===== src/rtl/align_w_seq.sv =====
// -----------------------------------------------------------------------------
// align_w_seq
//   Sequential write-path width converter. A source write request of
//   (1<<S_P_DW_BYTES) bytes is re-issued on a destination port of
//   (1<<D_P_DW_BYTES) bytes:
//     * wide -> narrow : split into ascending per-beat transfers; beats whose
//                        byte-enable slice is empty are optionally skipped
//     * equal width    : passed through as a single beat
//     * narrow -> wide : data replicated across lanes, byte enables steered
//                        into the lane selected by the address
//
// Ports
//   clk, rst                 clock, synchronous active-high reset
//   i_valid / o_ready        source request handshake
//   i_addr, i_dat, i_be      source byte address, write data, byte enables
//   o_valid / i_ready        destination beat handshake
//   o_addr, o_dat, o_be      beat address (destination aligned), data, enables
//   o_last                   final beat of the current source request
// -----------------------------------------------------------------------------
module align_w_seq #(
    parameter int S_P_DW_BYTES = 3,
    parameter int D_P_DW_BYTES = 2,
    parameter int AW           = 32,
    parameter int SKIP_EMPTY   = 1
) (
    input  logic                           clk,
    input  logic                           rst,
    input  logic                           i_valid,
    output logic                           o_ready,
    input  logic [AW-1:0]                  i_addr,
    input  logic [(8<<S_P_DW_BYTES)-1:0]   i_dat,
    input  logic [(1<<S_P_DW_BYTES)-1:0]   i_be,
    output logic                           o_valid,
    input  logic                           i_ready,
    output logic [AW-1:0]                  o_addr,
    output logic [(8<<D_P_DW_BYTES)-1:0]   o_dat,
    output logic [(1<<D_P_DW_BYTES)-1:0]   o_be,
    output logic                           o_last
);

    localparam int S_P   = S_P_DW_BYTES;
    localparam int D_P   = D_P_DW_BYTES;
    localparam int SW    = 8 << S_P;
    localparam int SB    = 1 << S_P;
    localparam int DW    = 8 << D_P;
    localparam int DB    = 1 << D_P;
    localparam bit SPLIT = (S_P > D_P);
    localparam int NB    = SPLIT ? (1 << (S_P - D_P)) : 1;
    localparam int KW    = (NB > 1) ? $clog2(NB) : 1;

    localparam logic [AW-1:0] LOW_D_MASK = AW'((64'd1 << D_P) - 64'd1);

    localparam logic [0:0] IDLE = 1'b0;
    localparam logic [0:0] BUSY = 1'b1;

    // Lowest set bit of the beat mask: the first beat to issue.
    function automatic logic [KW-1:0] first_idx(input logic [NB-1:0] m);
        logic [KW-1:0] r;
        r = {KW{1'b0}};
        for (int k = NB - 1; k >= 0; k--) begin
            r = m[k] ? KW'(k) : r;
        end
        return r;
    endfunction

    // Lowest set bit of the beat mask strictly above cur.
    function automatic logic [KW-1:0] next_idx(input logic [NB-1:0] m, input logic [KW-1:0] cur);
        logic [KW-1:0] r;
        logic          found;
        logic          hit;
        r     = cur;
        found = 1'b0;
        for (int k = 0; k < NB; k++) begin
            hit   = !found && m[k] && (KW'(k) > cur);
            r     = hit ? KW'(k) : r;
            found = found | hit;
        end
        return r;
    endfunction

    // True when some beat above cur is still to be issued.
    function automatic logic has_above(input logic [NB-1:0] m, input logic [KW-1:0] cur);
        logic h;
        h = 1'b0;
        for (int k = 0; k < NB; k++) begin
            h = h | (m[k] & (KW'(k) > cur));
        end
        return h;
    endfunction

    logic [0:0]    state_r;
    logic [AW-1:0] addr_r;
    logic [SW-1:0] dat_r;
    logic [SB-1:0] be_r;
    logic [NB-1:0] mask_r;
    logic [KW-1:0] k_r;
    logic [AW-1:0] o_addr_r;
    logic [DW-1:0] o_dat_r;
    logic [DB-1:0] o_be_r;
    logic          o_last_r;

    logic          busy_s;
    logic          accept_s;
    logic          adv_s;
    logic          done_s;
    logic [NB-1:0] in_mask_s;

    logic [AW-1:0] sel_addr_s;
    logic [SW-1:0] sel_dat_s;
    logic [SB-1:0] sel_be_s;
    logic [NB-1:0] sel_mask_s;
    logic [KW-1:0] sel_k_s;

    logic [AW-1:0] beat_addr_s;
    logic [DW-1:0] beat_dat_s;
    logic [DB-1:0] beat_be_s;
    logic          beat_last_s;

    assign busy_s   = (state_r == BUSY);
    assign o_valid  = busy_s;
    // A new request may be taken while the final beat is being handed off.
    assign o_ready  = !busy_s || (o_last_r && i_ready);
    assign accept_s = i_valid && o_ready;
    assign adv_s    = busy_s && i_ready && !o_last_r;
    assign done_s   = busy_s && i_ready && o_last_r;

    assign o_addr = o_addr_r;
    assign o_dat  = o_dat_r;
    assign o_be   = o_be_r;
    assign o_last = o_last_r;

    generate
        if (SPLIT) begin : g_mask_split
            logic [NB-1:0] raw_mask_s;

            // One mask bit per destination beat; an all-empty request still
            // emits beat 0 so downstream beat counts stay matched.
            always_comb begin
                for (int k = 0; k < NB; k++) begin
                    raw_mask_s[k] = |i_be[k*DB +: DB];
                end
                if (SKIP_EMPTY == 0) begin
                    in_mask_s = {NB{1'b1}};
                end else if (raw_mask_s == {NB{1'b0}}) begin
                    in_mask_s = {{(NB-1){1'b0}}, 1'b1};
                end else begin
                    in_mask_s = raw_mask_s;
                end
            end
        end else begin : g_mask_single
            assign in_mask_s = 1'b1;
        end
    endgenerate

    // Pick the request and beat index that feed the next registered beat:
    // a freshly accepted request wins over advancing the current one.
    always_comb begin
        if (accept_s) begin
            sel_addr_s = i_addr;
            sel_dat_s  = i_dat;
            sel_be_s   = i_be;
            sel_mask_s = in_mask_s;
            sel_k_s    = first_idx(in_mask_s);
        end else begin
            sel_addr_s = addr_r;
            sel_dat_s  = dat_r;
            sel_be_s   = be_r;
            sel_mask_s = mask_r;
            sel_k_s    = next_idx(mask_r, k_r);
        end
    end

    generate
        if (SPLIT) begin : g_beat_split
            // Slice k of the wide request; address carries k above the
            // destination offset bits.
            always_comb begin
                beat_addr_s            = sel_addr_s;
                beat_addr_s[S_P-1:0]   = {S_P{1'b0}};
                beat_addr_s[D_P +: KW] = sel_k_s;
                beat_dat_s             = sel_dat_s[sel_k_s*DW +: DW];
                beat_be_s              = sel_be_s[sel_k_s*DB +: DB];
                beat_last_s            = !has_above(sel_mask_s, sel_k_s);
            end
        end else if (S_P == D_P) begin : g_beat_equal
            logic unused_s;

            assign unused_s    = ^{sel_mask_s, sel_k_s};
            assign beat_addr_s = sel_addr_s & ~LOW_D_MASK;
            assign beat_dat_s  = sel_dat_s;
            assign beat_be_s   = sel_be_s;
            assign beat_last_s = 1'b1;
        end else begin : g_beat_widen
            localparam int LW = D_P - S_P;
            localparam int R  = 1 << LW;
            logic [LW-1:0] lane_s;
            logic [DB-1:0] be_ext_s;
            logic          unused_s;

            assign unused_s = ^{sel_mask_s, sel_k_s};
            assign lane_s   = sel_addr_s[S_P +: LW];

            // Replicate data into every lane; enables only in the addressed lane.
            always_comb begin
                be_ext_s    = {{(DB-SB){1'b0}}, sel_be_s};
                beat_addr_s = sel_addr_s & ~LOW_D_MASK;
                beat_dat_s  = {R{sel_dat_s}};
                beat_be_s   = be_ext_s << (lane_s * SB);
                beat_last_s = 1'b1;
            end
        end
    endgenerate

    // FSM, latched request and registered beat outputs.
    always_ff @(posedge clk) begin
        if (rst) begin
            state_r  <= IDLE;
            addr_r   <= {AW{1'b0}};
            dat_r    <= {SW{1'b0}};
            be_r     <= {SB{1'b0}};
            mask_r   <= {NB{1'b0}};
            k_r      <= {KW{1'b0}};
            o_addr_r <= {AW{1'b0}};
            o_dat_r  <= {DW{1'b0}};
            o_be_r   <= {DB{1'b0}};
            o_last_r <= 1'b0;
        end else if (accept_s) begin
            state_r  <= BUSY;
            addr_r   <= i_addr;
            dat_r    <= i_dat;
            be_r     <= i_be;
            mask_r   <= in_mask_s;
            k_r      <= sel_k_s;
            o_addr_r <= beat_addr_s;
            o_dat_r  <= beat_dat_s;
            o_be_r   <= beat_be_s;
            o_last_r <= beat_last_s;
        end else if (adv_s) begin
            k_r      <= sel_k_s;
            o_addr_r <= beat_addr_s;
            o_dat_r  <= beat_dat_s;
            o_be_r   <= beat_be_s;
            o_last_r <= beat_last_s;
        end else if (done_s) begin
            state_r  <= IDLE;
            o_last_r <= 1'b0;
        end else begin
            state_r  <= state_r;
        end
    end

endmodule


===== config.mk =====
export PLATFORM = ihp-sg13g2
export DESIGN_NAME = align_w_seq
export DESIGN_NICKNAME = d
export VERILOG_FILES = /design/src/rtl/align_w_seq.sv
export SDC_FILE = /design/constraint.sdc
export NUM_CORES = 1
export LEC_CHECK = 0
export ABC_AREA = 0
export BUFFER_PORTS_ARGS = -buffer_cell sg13g2_buf_2
export CAP_MARGIN = 25
export CELL_PAD_IN_SITES_DETAIL_PLACEMENT = 1
export CELL_PAD_IN_SITES_GLOBAL_PLACEMENT = 2
export CORE_MARGIN = 20
export CORE_UTILIZATION = 30
export DETAILED_ROUTE_END_ITERATION = 8
export GPL_TIMING_DRIVEN = 0
export PLACE_DENSITY = 0.82
export RECOVER_POWER = 25
export SYNTH_ARGS = -nofsm -noshare
export SYNTH_HDL_FRONTEND = slang
export SYNTH_SLANG_ARGS = --single-unit

===== constraint.sdc =====
create_clock -name clk -period 1.25 [get_ports clk]
set_clock_uncertainty 0.2 [all_clocks]
set_input_delay 0.125 -clock clk [delete_from_list [all_inputs] [get_ports clk]]
set_output_delay 0.125 -clock clk [all_outputs]
set_load 0.1 [all_outputs]

==> results of run 1 <==
[stage by stage]
| stage | std cells | worst slack [ns] |
|---|---|---|
| final | 1576 | -0.1864 |
| after global routing | 1576 | -0.2269 |
| after CTS | 1557 | -0.1894 |
| after detailed placement | 1354 | -0.9846 |
| after global placement | 1273 | -0.1761 |
| after floorplan | 1105 | -0.1499 |
[worst min-delay path, stage by stage]
cell and delay, ns:
buf_2 0.09, nand2_2 0.09, buf_1 0.09, nand2_2 0.05, buf_1 0.07, a21oi_1 0.07
[report_power, final]
group,switching (mW),internal (mW)
sequential,0.132,7.83
clock,1.93,3.82
combinational,1.81,1.65
total,3.88,13.3
[cells by family after synthesis]
logic type / Yosys count
buffers and inverters: 155
AO/OA/AOI/OAI: 183
other: 2
AND/OR/NAND/NOR: 356
multiplexers: 69
flip-flops: 170
[flip-flops by register name, summed over array words and instances (netlist names)]
signal and count:
mask_r 1, be_r 8, o_be 4, dat_r 64, addr_r 29, o_addr 30, o_dat 32, o_last 1
o_valid 1
[routing by layer]
layer	GRT usage (%)	wire [um]
Metal4	0.2542	1699
Metal2	23.79	30700
Metal5	0	0
Metal3	13.78	21750
[worst max path at each step]
stage                              start                     end  slack, ns  depth (start not counted)
floorplan           o_valid$_SDFFE_PP0P_  o_dat[14]$_SDFFE_PP0P_      -0.15                          8
global route        mask_r[1]$_SDFF_PP0_  o_dat[10]$_SDFFE_PP0P_      -0.23                          8
detailed placement  o_valid$_SDFFE_PP0P_     dat_r[5]$_SDFF_PP0_      -0.98                         11
finish              o_valid$_SDFFE_PP0P_  o_addr[4]$_SDFFE_PP0P_      -0.19                         10
global placement                 i_be[4]   o_dat[4]$_SDFFE_PP0P_      -0.18                          8
CTS                 o_valid$_SDFFE_PP0P_  o_dat[15]$_SDFFE_PP0P_      -0.19                         10
[repair_timing]
item,4_1_cts,5_1_grt
setup buffers,44,33
pin swaps,94,97
gates resized for setup,331,192
endpoints found under the hold margin,168,1
hold buffers,106,1
endpoints found under the setup margin,168,172
[layout make-up]
| class | instances | share of cell area [%] |
|---|---|---|
| Tie cell | 172 | 4.619 |
| Buffer | 80 | 5.976 |
| Inverter | 63 | 1.276 |
| Timing Repair Buffer | 424 | 25.29 |
| Clock inverter | 10 | 0.2014 |
| Clock buffer | 49 | 5.566 |
| Multi-Input combinational cell | 608 | 26.25 |
| Sequential cell | 170 | 30.83 |
[Yosys cell counts, drive strengths merged, types with 32 or more instances]
master / instances
nor2: 32
nand3b: 32
nand3: 97
buf: 92
o21ai: 32
a21oi: 107
nand2: 147
dfrbpq: 170
mux2: 69
inv: 63
a21o: 42
nand4: 32
==> flow_summary.ini, run 1 <==
[final_layout]
stdcell_area_um2 = 27020
final_cell_mix = buf_2, tiehi, dfrbpq_1
seq_area_um2 = 8332
fillers = 3333
syn2layout_area_growth_pct = 69.19
nNetsFinal = 1676
antenna_cells = 0
multi_input_area_um2 = 7092
drive_gt1_share_pct = 36.87
final_util_pct = 51.72
layout_commonest_cell = buf_2

[logic_synthesis]
muxShareOfSynthArea_pct = 7.838
synth_top_cell_by_area = dfrbpq_1
netlist_area_um2 = 15970
synth-seq-cells = 170
synth_xor_area_share_pct = 0
synth_ff_type = dfrbpq_1
synth_top_area_share_pct = 52.14
ys_seq_area_share_pct = 52.14
synth_cell_types = 29
synth_comb_area_leader = simple AND/OR/NAND/NOR gates
synth-simple-area-share_pct = 19.57
synth.avg_cell_area_um2 = 17.08
synth_cells = 935
synth.top_cells.by_area = dfrbpq_1, mux2_1, nand2_1
synth_compound_area_share_pct = 11.45
yosysWarningCount = 1

[setup_path]
r2r_cells = 10
r2r-end = o_addr[4]$_SDFFE_PP0P_
slowest_delay_ns = 0.21
cp.required_ns = 1.30
critPathKind = reg -> reg
crit_fanout = 8
r2r_setup_slack_ns = -0.19
path_buf_inv = 7
crit_family = buffers and inverters
cp_cell_sequence = buf_16, buf_16, a21oi_2, buf_8, buf_16, buf_16, buf_16, buf_8, mux2_1, a21oi_2
critPathArrivalTime_ns = 1.49
cp_slowest_cell = dfrbpq_2
cp_common_cell = buf_16
r2r_start = o_valid$_SDFFE_PP0P_
start_kind = register
critPathCaptureType = register

[pwr]
p_total_mw = 17.18
p_per_area_nw_per_um2 = 635.6
ir_drop_uv = 10720
leakagePower_nw = 1707

[detailed_routing]
wl_per_cell_um = 34.36
first_iter_violations = 393
vias_per_cell = 5.600
ant_nets = 0
drtPass1Iterations = 4
wl_um = 54150
drc = 0
num_vias = 8826

[die]
die-height_um = 270.7
start_util_pct = 30.57
dieArea_um2 = 73300
coreArea_um2 = 52250
die_w_um = 270.7
rows = 60
tapCellCount = 0
ios = 179

[hold_path]
hold_path.startpoint = i_ready
whs_path_depth = 6
min_to = o_valid$_SDFFE_PP0P_
holdCritPathClass = in -> reg

[timing]
finalWorstSetupSlack_ns = -0.1864
drv_fanout = 1
rsz0062_at_grt = true
fin_setup_tns_ns = -18.54
tightest_slew_ns = 0.3285
fin_crit_ns = 1.436
hold_violations = 0
period_share_pct = 114.9
whs_ns = 0.04780
slew_headroom_pct = 86.90
setup_viol = 168
slew_violations = 0
max_freq_mhz = 696.2

[clocking]
root_buffer = buf_8
cts_tree = built
clock-sinks = 170
clockBufferDepth = 3
clk_pin_slew_worst_paths_ns = 0.03
htreeDepth = 5
cts_buffers = 49
clk_latency_ns = 0.38

[global_route]
grt_pass1_vias = 9361
overflow = 0
grt_pass1_wl_um = 75190
track_usage_pct = 9.181
antenna_found_initial = 0
grt_start_max_net_pins = 17

[flow_run]
max_cap_viol_count = 0

[placed_design]
io_buffers = 168
dp_hpwl_um = 37740
gp_congestion = 0.5159
placed_cell_area_um2 = 19510

[status]
violations = fanout limit, setup timing
status = complete, but fails checks
No activity file was read; power rests on OpenSTA's default activity.
==> run 2, diff against run 1 <==
Clock period 1.25 ns to 1.3 ns, I/O delays scaled along.
==> run 2 against run 1 <==
  * Count of clock-buffer cells in the layout unchanged
  * The flow still finishes with violations (fanout limit, setup timing)
  * Final area decreased by 4.4%
  * Maximum frequency decreased by 2.2%
  * Register-to-register slack improved by 0.02 ns
  * Cell count decreased by 0.44%
  * Sequential power decreased by 4.0%
==> flow_summary.ini, run 2 (synthesis results as in run 1) <==
[status]
status = complete, but fails checks
violations = fanout limit, setup timing

[die]
rows = 60
ios = 179
die_w_um = 270.7
dieArea_um2 = 73300
coreArea_um2 = 52250
start_util_pct = 30.57
die-height_um = 270.7
tapCellCount = 0

[setup_path]
critPathLaunch = o_valid$_SDFFE_PP0P_
start_kind = register
cp_cell_sequence = buf_16, nand2b_2, a221oi_1, buf_4, buf_8, buf_16, buf_16, buf_16, nand3_1, nand3_1
cp_slowest_cell = dfrbpq_2
r2r_start = o_valid$_SDFFE_PP0P_
slowest_delay_ns = 0.21
crit_fanout = 8
critPathArrivalTime_ns = 1.52
critPathKind = reg -> reg
cp_common_cell = buf_16
critPathCaptureType = register
cp.required_ns = 1.35

[global_route]
grt_pass1_vias = 9017
track_usage_pct = 8.801
overflow = 0
grt_pass1_wl_um = 71880
grt_start_max_net_pins = 17
antenna_found_initial = 0

[timing]
slew_violations = 0
tightest_slew_ns = 0.2940
hold_violations = 0
finalWorstSetupSlack_ns = -0.1687
drv_fanout = 1
fin_crit_ns = 1.469
period_share_pct = 113.0
setup_viol = 108
max_freq_mhz = 680.9
rsz0062_at_grt = true
slew_headroom_pct = 88.28

[clocking]
clock-sinks = 170
clockBufferDepth = 3
cts_tree = built
root_buffer = buf_8
clk_pin_slew_worst_paths_ns = 0.03
htreeDepth = 5
clk_latency_ns = 0.38
cts_buffers = 49

[final_layout]
layout_commonest_cell = buf_2
largest_reg_flops = 64
final_util_pct = 49.45
syn2layout_area_growth_pct = 61.80
largest_register = dat_r
fin_cells = 1569
stdcell_area_um2 = 25840
antenna_cells = 0
drive_gt1_share_pct = 28.43
nNetsFinal = 1669
final_cell_mix = buf_2, tiehi, dfrbpq_1

[placed_design]
gp_congestion = 0.5217
place_inst = 1354
io_buffers = 168
placed_cell_area_um2 = 19450
dp_hpwl_um = 37500

[pwr]
power.internal_mw = 12.65
netSwitchingFraction_pct = 22.10
ir_drop_uv = 9357
clkPwrFrac_pct = 33.9
p_switching_mw = 3.591
leakagePower_nw = 1758
pwr-share-comb_pct = 19.1
p_seq_share_pct = 47.0
p_total_mw = 16.25
p_per_area_nw_per_um2 = 628.7

[hold_path]
holdCritPathClass = in -> reg
hold_path.startpoint = i_be[1]

[detailed_routing]
metal3WireLength_um = 21570
wl_metal4_um = 1081
num_vias = 8479
drtPass1Iterations = 5
wl_per_cell_um = 32.81
wl_um = 51480
first_iter_violations = 447
ant_nets = 0
wl_metal2_um = 28830
vias_per_cell = 5.404
drc = 0

[flow_run]
max_cap_viol_count = 0
## run 2: cell count changes in the layout (fill, tap and decap cells not counted), sizes merged
cell and change:
buf -15, dlygate4sd3 +7, dlygate4sd2 +1
## run 2: metrics by stage
stage               setup WS (ns)  hold slack [ns]  setup TNS (ns)
floorplan                -0.09995          0.03576          -3.941
global placement          -0.1588          0.08590          -4.600
detailed placement        -0.9569          0.09060         -102.63
CTS                       -0.1273         0.002098          -6.179
global route              -0.2160          0.01104          -11.52
finish                    -0.1687          0.05533          -6.578
## run 2: layout make-up
class                   count  area, um2
fillers                  3390      26410
flip-flops and latches    170       8332
multi-input cells         608       6501
repair buffers            409       6109
plain buffers              88       1745
clock buffers              49       1504
tie cells                 172       1248
inverters                  63      348.4
clock inverters            10      54.43
## run 2: repair_timing
action / in CTS / in global routing
setup buffers: 25 / 27
hold buffers: 109 / 5
resized for setup: 189 / 148
endpoints found under the hold margin: 168 / 5
endpoints found under the setup margin: 167 / 135
pin swaps: 42 / 33
gates cloned: 0 / 0
## run 2: critical path, delay by kind of cell, from the launching register on
kind | cells | cell delay [ns]
AO/OA/AOI/OAI | 1 | 0.15
AND/OR/NAND/NOR | 3 | 0.25
flip-flops | 1 | 0.21
buffers and inverters | 6 | 0.55
## run 2: power groups by stage
stage | logic [mW] | clock network, mW | registers (mW)
5_1_grt | 3.26 | 5.80 | 7.66
4_1_cts | 2.72 | 5.55 | 7.64
2_1_floorplan | 0.878 | 0 | 8.24
3_3_place_gp | 2.00 | 0 | 7.69
3_5_place_dp | 2.12 | 0 | 7.70
6_report | 3.10 | 5.51 | 7.64
## run 2: layer usage
metal / GRT usage (%) / vias to the layer above / part of all wire (%)
Metal5: 0 / - / 0
Metal4: 0.1005 / 0 / 2.1
Metal3: 13.54 / 137 / 42
Metal2: 22.52 / 3923 / 56
Metal1: - / 4419 / -
## run 2: worst paths after layout
kind / endpoint / slack [ns] / cells after the start
worst max-delay path: o_dat[12]$_SDFFE_PP0P_ / -0.17 / 10
worst min-delay path: o_dat[31]$_SDFFE_PP0P_ / 0.06 / 6
worst max register to register: o_dat[12]$_SDFFE_PP0P_ / -0.17 / 10
worst min register to register: dat_r[57]$_SDFF_PP0_ / 0.09 / 2
==> run 3, diff against run 2 <==
Settings changed: PLACE_DENSITY 0.82 to 0.79.
Clock period 1.3 ns to 1.9 ns, I/O delays scaled along.
==> run 3 against run 2 <==
  * Cell count decreased by 2.8%
  * Clock power fell by 32%
  * Critical endpoint is now o_valid$_SDFFE_PP0P_
  * The run ends with fanout limit unresolved
  * Routed wire length down 5.2%
  * Count of clock-buffer cells in the layout stayed put
  * Register-to-register slack improved by 0.28 ns
  * Global-route usage shrank 0.057 points
==> flow_summary.ini, run 3 (synthesis results as in run 1) <==
[placed_design]
io_buffers = 168
gp_congestion = 0.5250
dp_hpwl_um = 38150
place_inst = 1354

[clocking]
htreeDepth = 5
cts_tree = built
cts_buffers = 49
clockBufferDepth = 3
clk_latency_ns = 0.38
clock-sinks = 170
clk_pin_slew_worst_paths_ns = 0.03
root_buffer = buf_8

[detailed_routing]
num_vias = 8267
drtPass1Iterations = 4
wl_metal2_um = 26450
wl_per_cell_um = 31.99
ant_nets = 0
highest_layer = Metal5
metal3WireLength_um = 20940
wl_metal4_um = 1381
drc = 0
wl_um = 48790
first_iter_violations = 351
vias_per_cell = 5.421

[global_route]
grt_pass1_vias = 9004
grt_pass1_wl_um = 71050
overflow = 0
grt_start_max_net_pins = 17
track_usage_pct = 8.744
antenna_found_initial = 0

[setup_path]
critPathCaptureType = register
crit_fanout = 8
cp_cell_sequence = dlygate4sd3_1, buf_2, buf_1, buf_2, buf_1, buf_1, a21oi_1, dlygate4sd3_1
cp_slowest_cell = dlygate4sd3_1
slowest_delay_ns = 0.39
start_kind = input pin
critPathArrivalTime_ns = 1.86
critPathKind = in -> reg
cp_common_cell = buf_1
cp.required_ns = 1.96

[final_layout]
final_util_pct = 43.39
largest_register = dat_r
layout_commonest_cell = buf_2
antenna_cells = 0
syn2layout_area_growth_pct = 41.95
final_cell_mix = buf_2, dfrbpq_1, tiehi
nNetsFinal = 1625
largest_reg_flops = 64
drive_gt1_share_pct = 16.72
fin_cells = 1525

[timing]
setup_viol = 0
fin_crit_ns = 1.797
max_freq_mhz = 556.4
rsz0062_at_grt = false
hold_violations = 0
slew_headroom_pct = 81.72
slew_violations = 0
tightest_slew_ns = 0.4584
drv_fanout = 1
whs_ns = 0.01734
period_share_pct = 94.60

[die]
rows = 60
die-height_um = 270.7
start_util_pct = 30.57
die_w_um = 270.7
dieArea_um2 = 73300
coreArea_um2 = 52250
ios = 179
tapCellCount = 0

[pwr]
leakagePower_nw = 1870
p_per_area_nw_per_um2 = 465.8
ir_drop_uv = 7284

[status]
status = complete, but fails checks
violations = fanout limit

[flow_run]
max_cap_viol_count = 0

[hold_path]
holdCritPathClass = in -> reg
[run 3: cell types whose count changed in the layout (fill, tap and decap cells not counted), moves of 2 or more]
cell / delta
buf_2: -38
a21oi_2: -31
nor2_2: -8
buf_1: +81
a21oi_1: +31
buf_16: -49
dfrbpq_2: -2
buf_8: -37
nand2_2: -25
nor2_1: +8
nand2_1: +25
dfrbpq_1: +2
[run 3: final timing paths]
path                         from                   end  slack (ns)  depth (start not counted)
max                           rst  o_valid$_SDFFE_PP0P_        0.10                          8
min                       i_be[3]   o_last$_SDFFE_PP0P_        0.02                          5
max reg2reg  o_valid$_SDFFE_PP0P_  dat_r[57]$_SDFF_PP0_        0.11                         10
min reg2reg  dat_r[29]$_SDFF_PP0_  dat_r[29]$_SDFF_PP0_        0.10                          2
[run 3: per-stage QoR]
step	area [um2]	power (mW)	worst slack, ns	setup TNS [ns]
floorplan	17210	6.213	0.3127	0
global placement	18730	6.610	0.3843	0
detailed placement	19320	6.702	-0.3910	-15.21
CTS	22750	10.63	0.007259	0
global route	22670	10.91	0.001370	0
finish	22670	10.56	0.1027	0
[run 3: critical path: cells and delay by family]
family | cells | cell delay [ns]
compound gates | 1 | 0.07
buf+inv | 7 | 1.60
[run 3: layout make-up]
| type | count | area, um2 |
|---|---|---|
| repair buffers | 361 | 3903 |
| plain buffers | 92 | 1083 |
| multi-input cells | 608 | 6207 |
| tie cells | 172 | 1248 |
| flip-flops and latches | 170 | 8328 |
| clock inverters | 10 | 54.43 |
| clock buffers | 49 | 1504 |
| inverters | 63 | 344.7 |
| fillers | 3624 | 29580 |
[run 3: where the power goes]
part | internal (mW) | total (mW) | switching (mW)
Combinational | 0.562 | 1.57 | 1.01
Clock | 2.51 | 3.77 | 1.25
Sequential | 5.15 | 5.22 | 0.0747
[run 3: repair_timing]
item                                   in CTS  in global routing
setup endpoints to repair                 109                120
resized for setup                          17                 15
setup buffers                               0                  0
endpoints found under the hold margin     164                  0
hold buffers                              112                  0
[run 3: per-layer routing]
metal / up-vias / GRT usage (%)
Metal1: 4307 / -
Metal2: 3828 / 22.36
Metal3: 130 / 13.51
Metal4: 2 / 0.04729
Metal5: - / 0
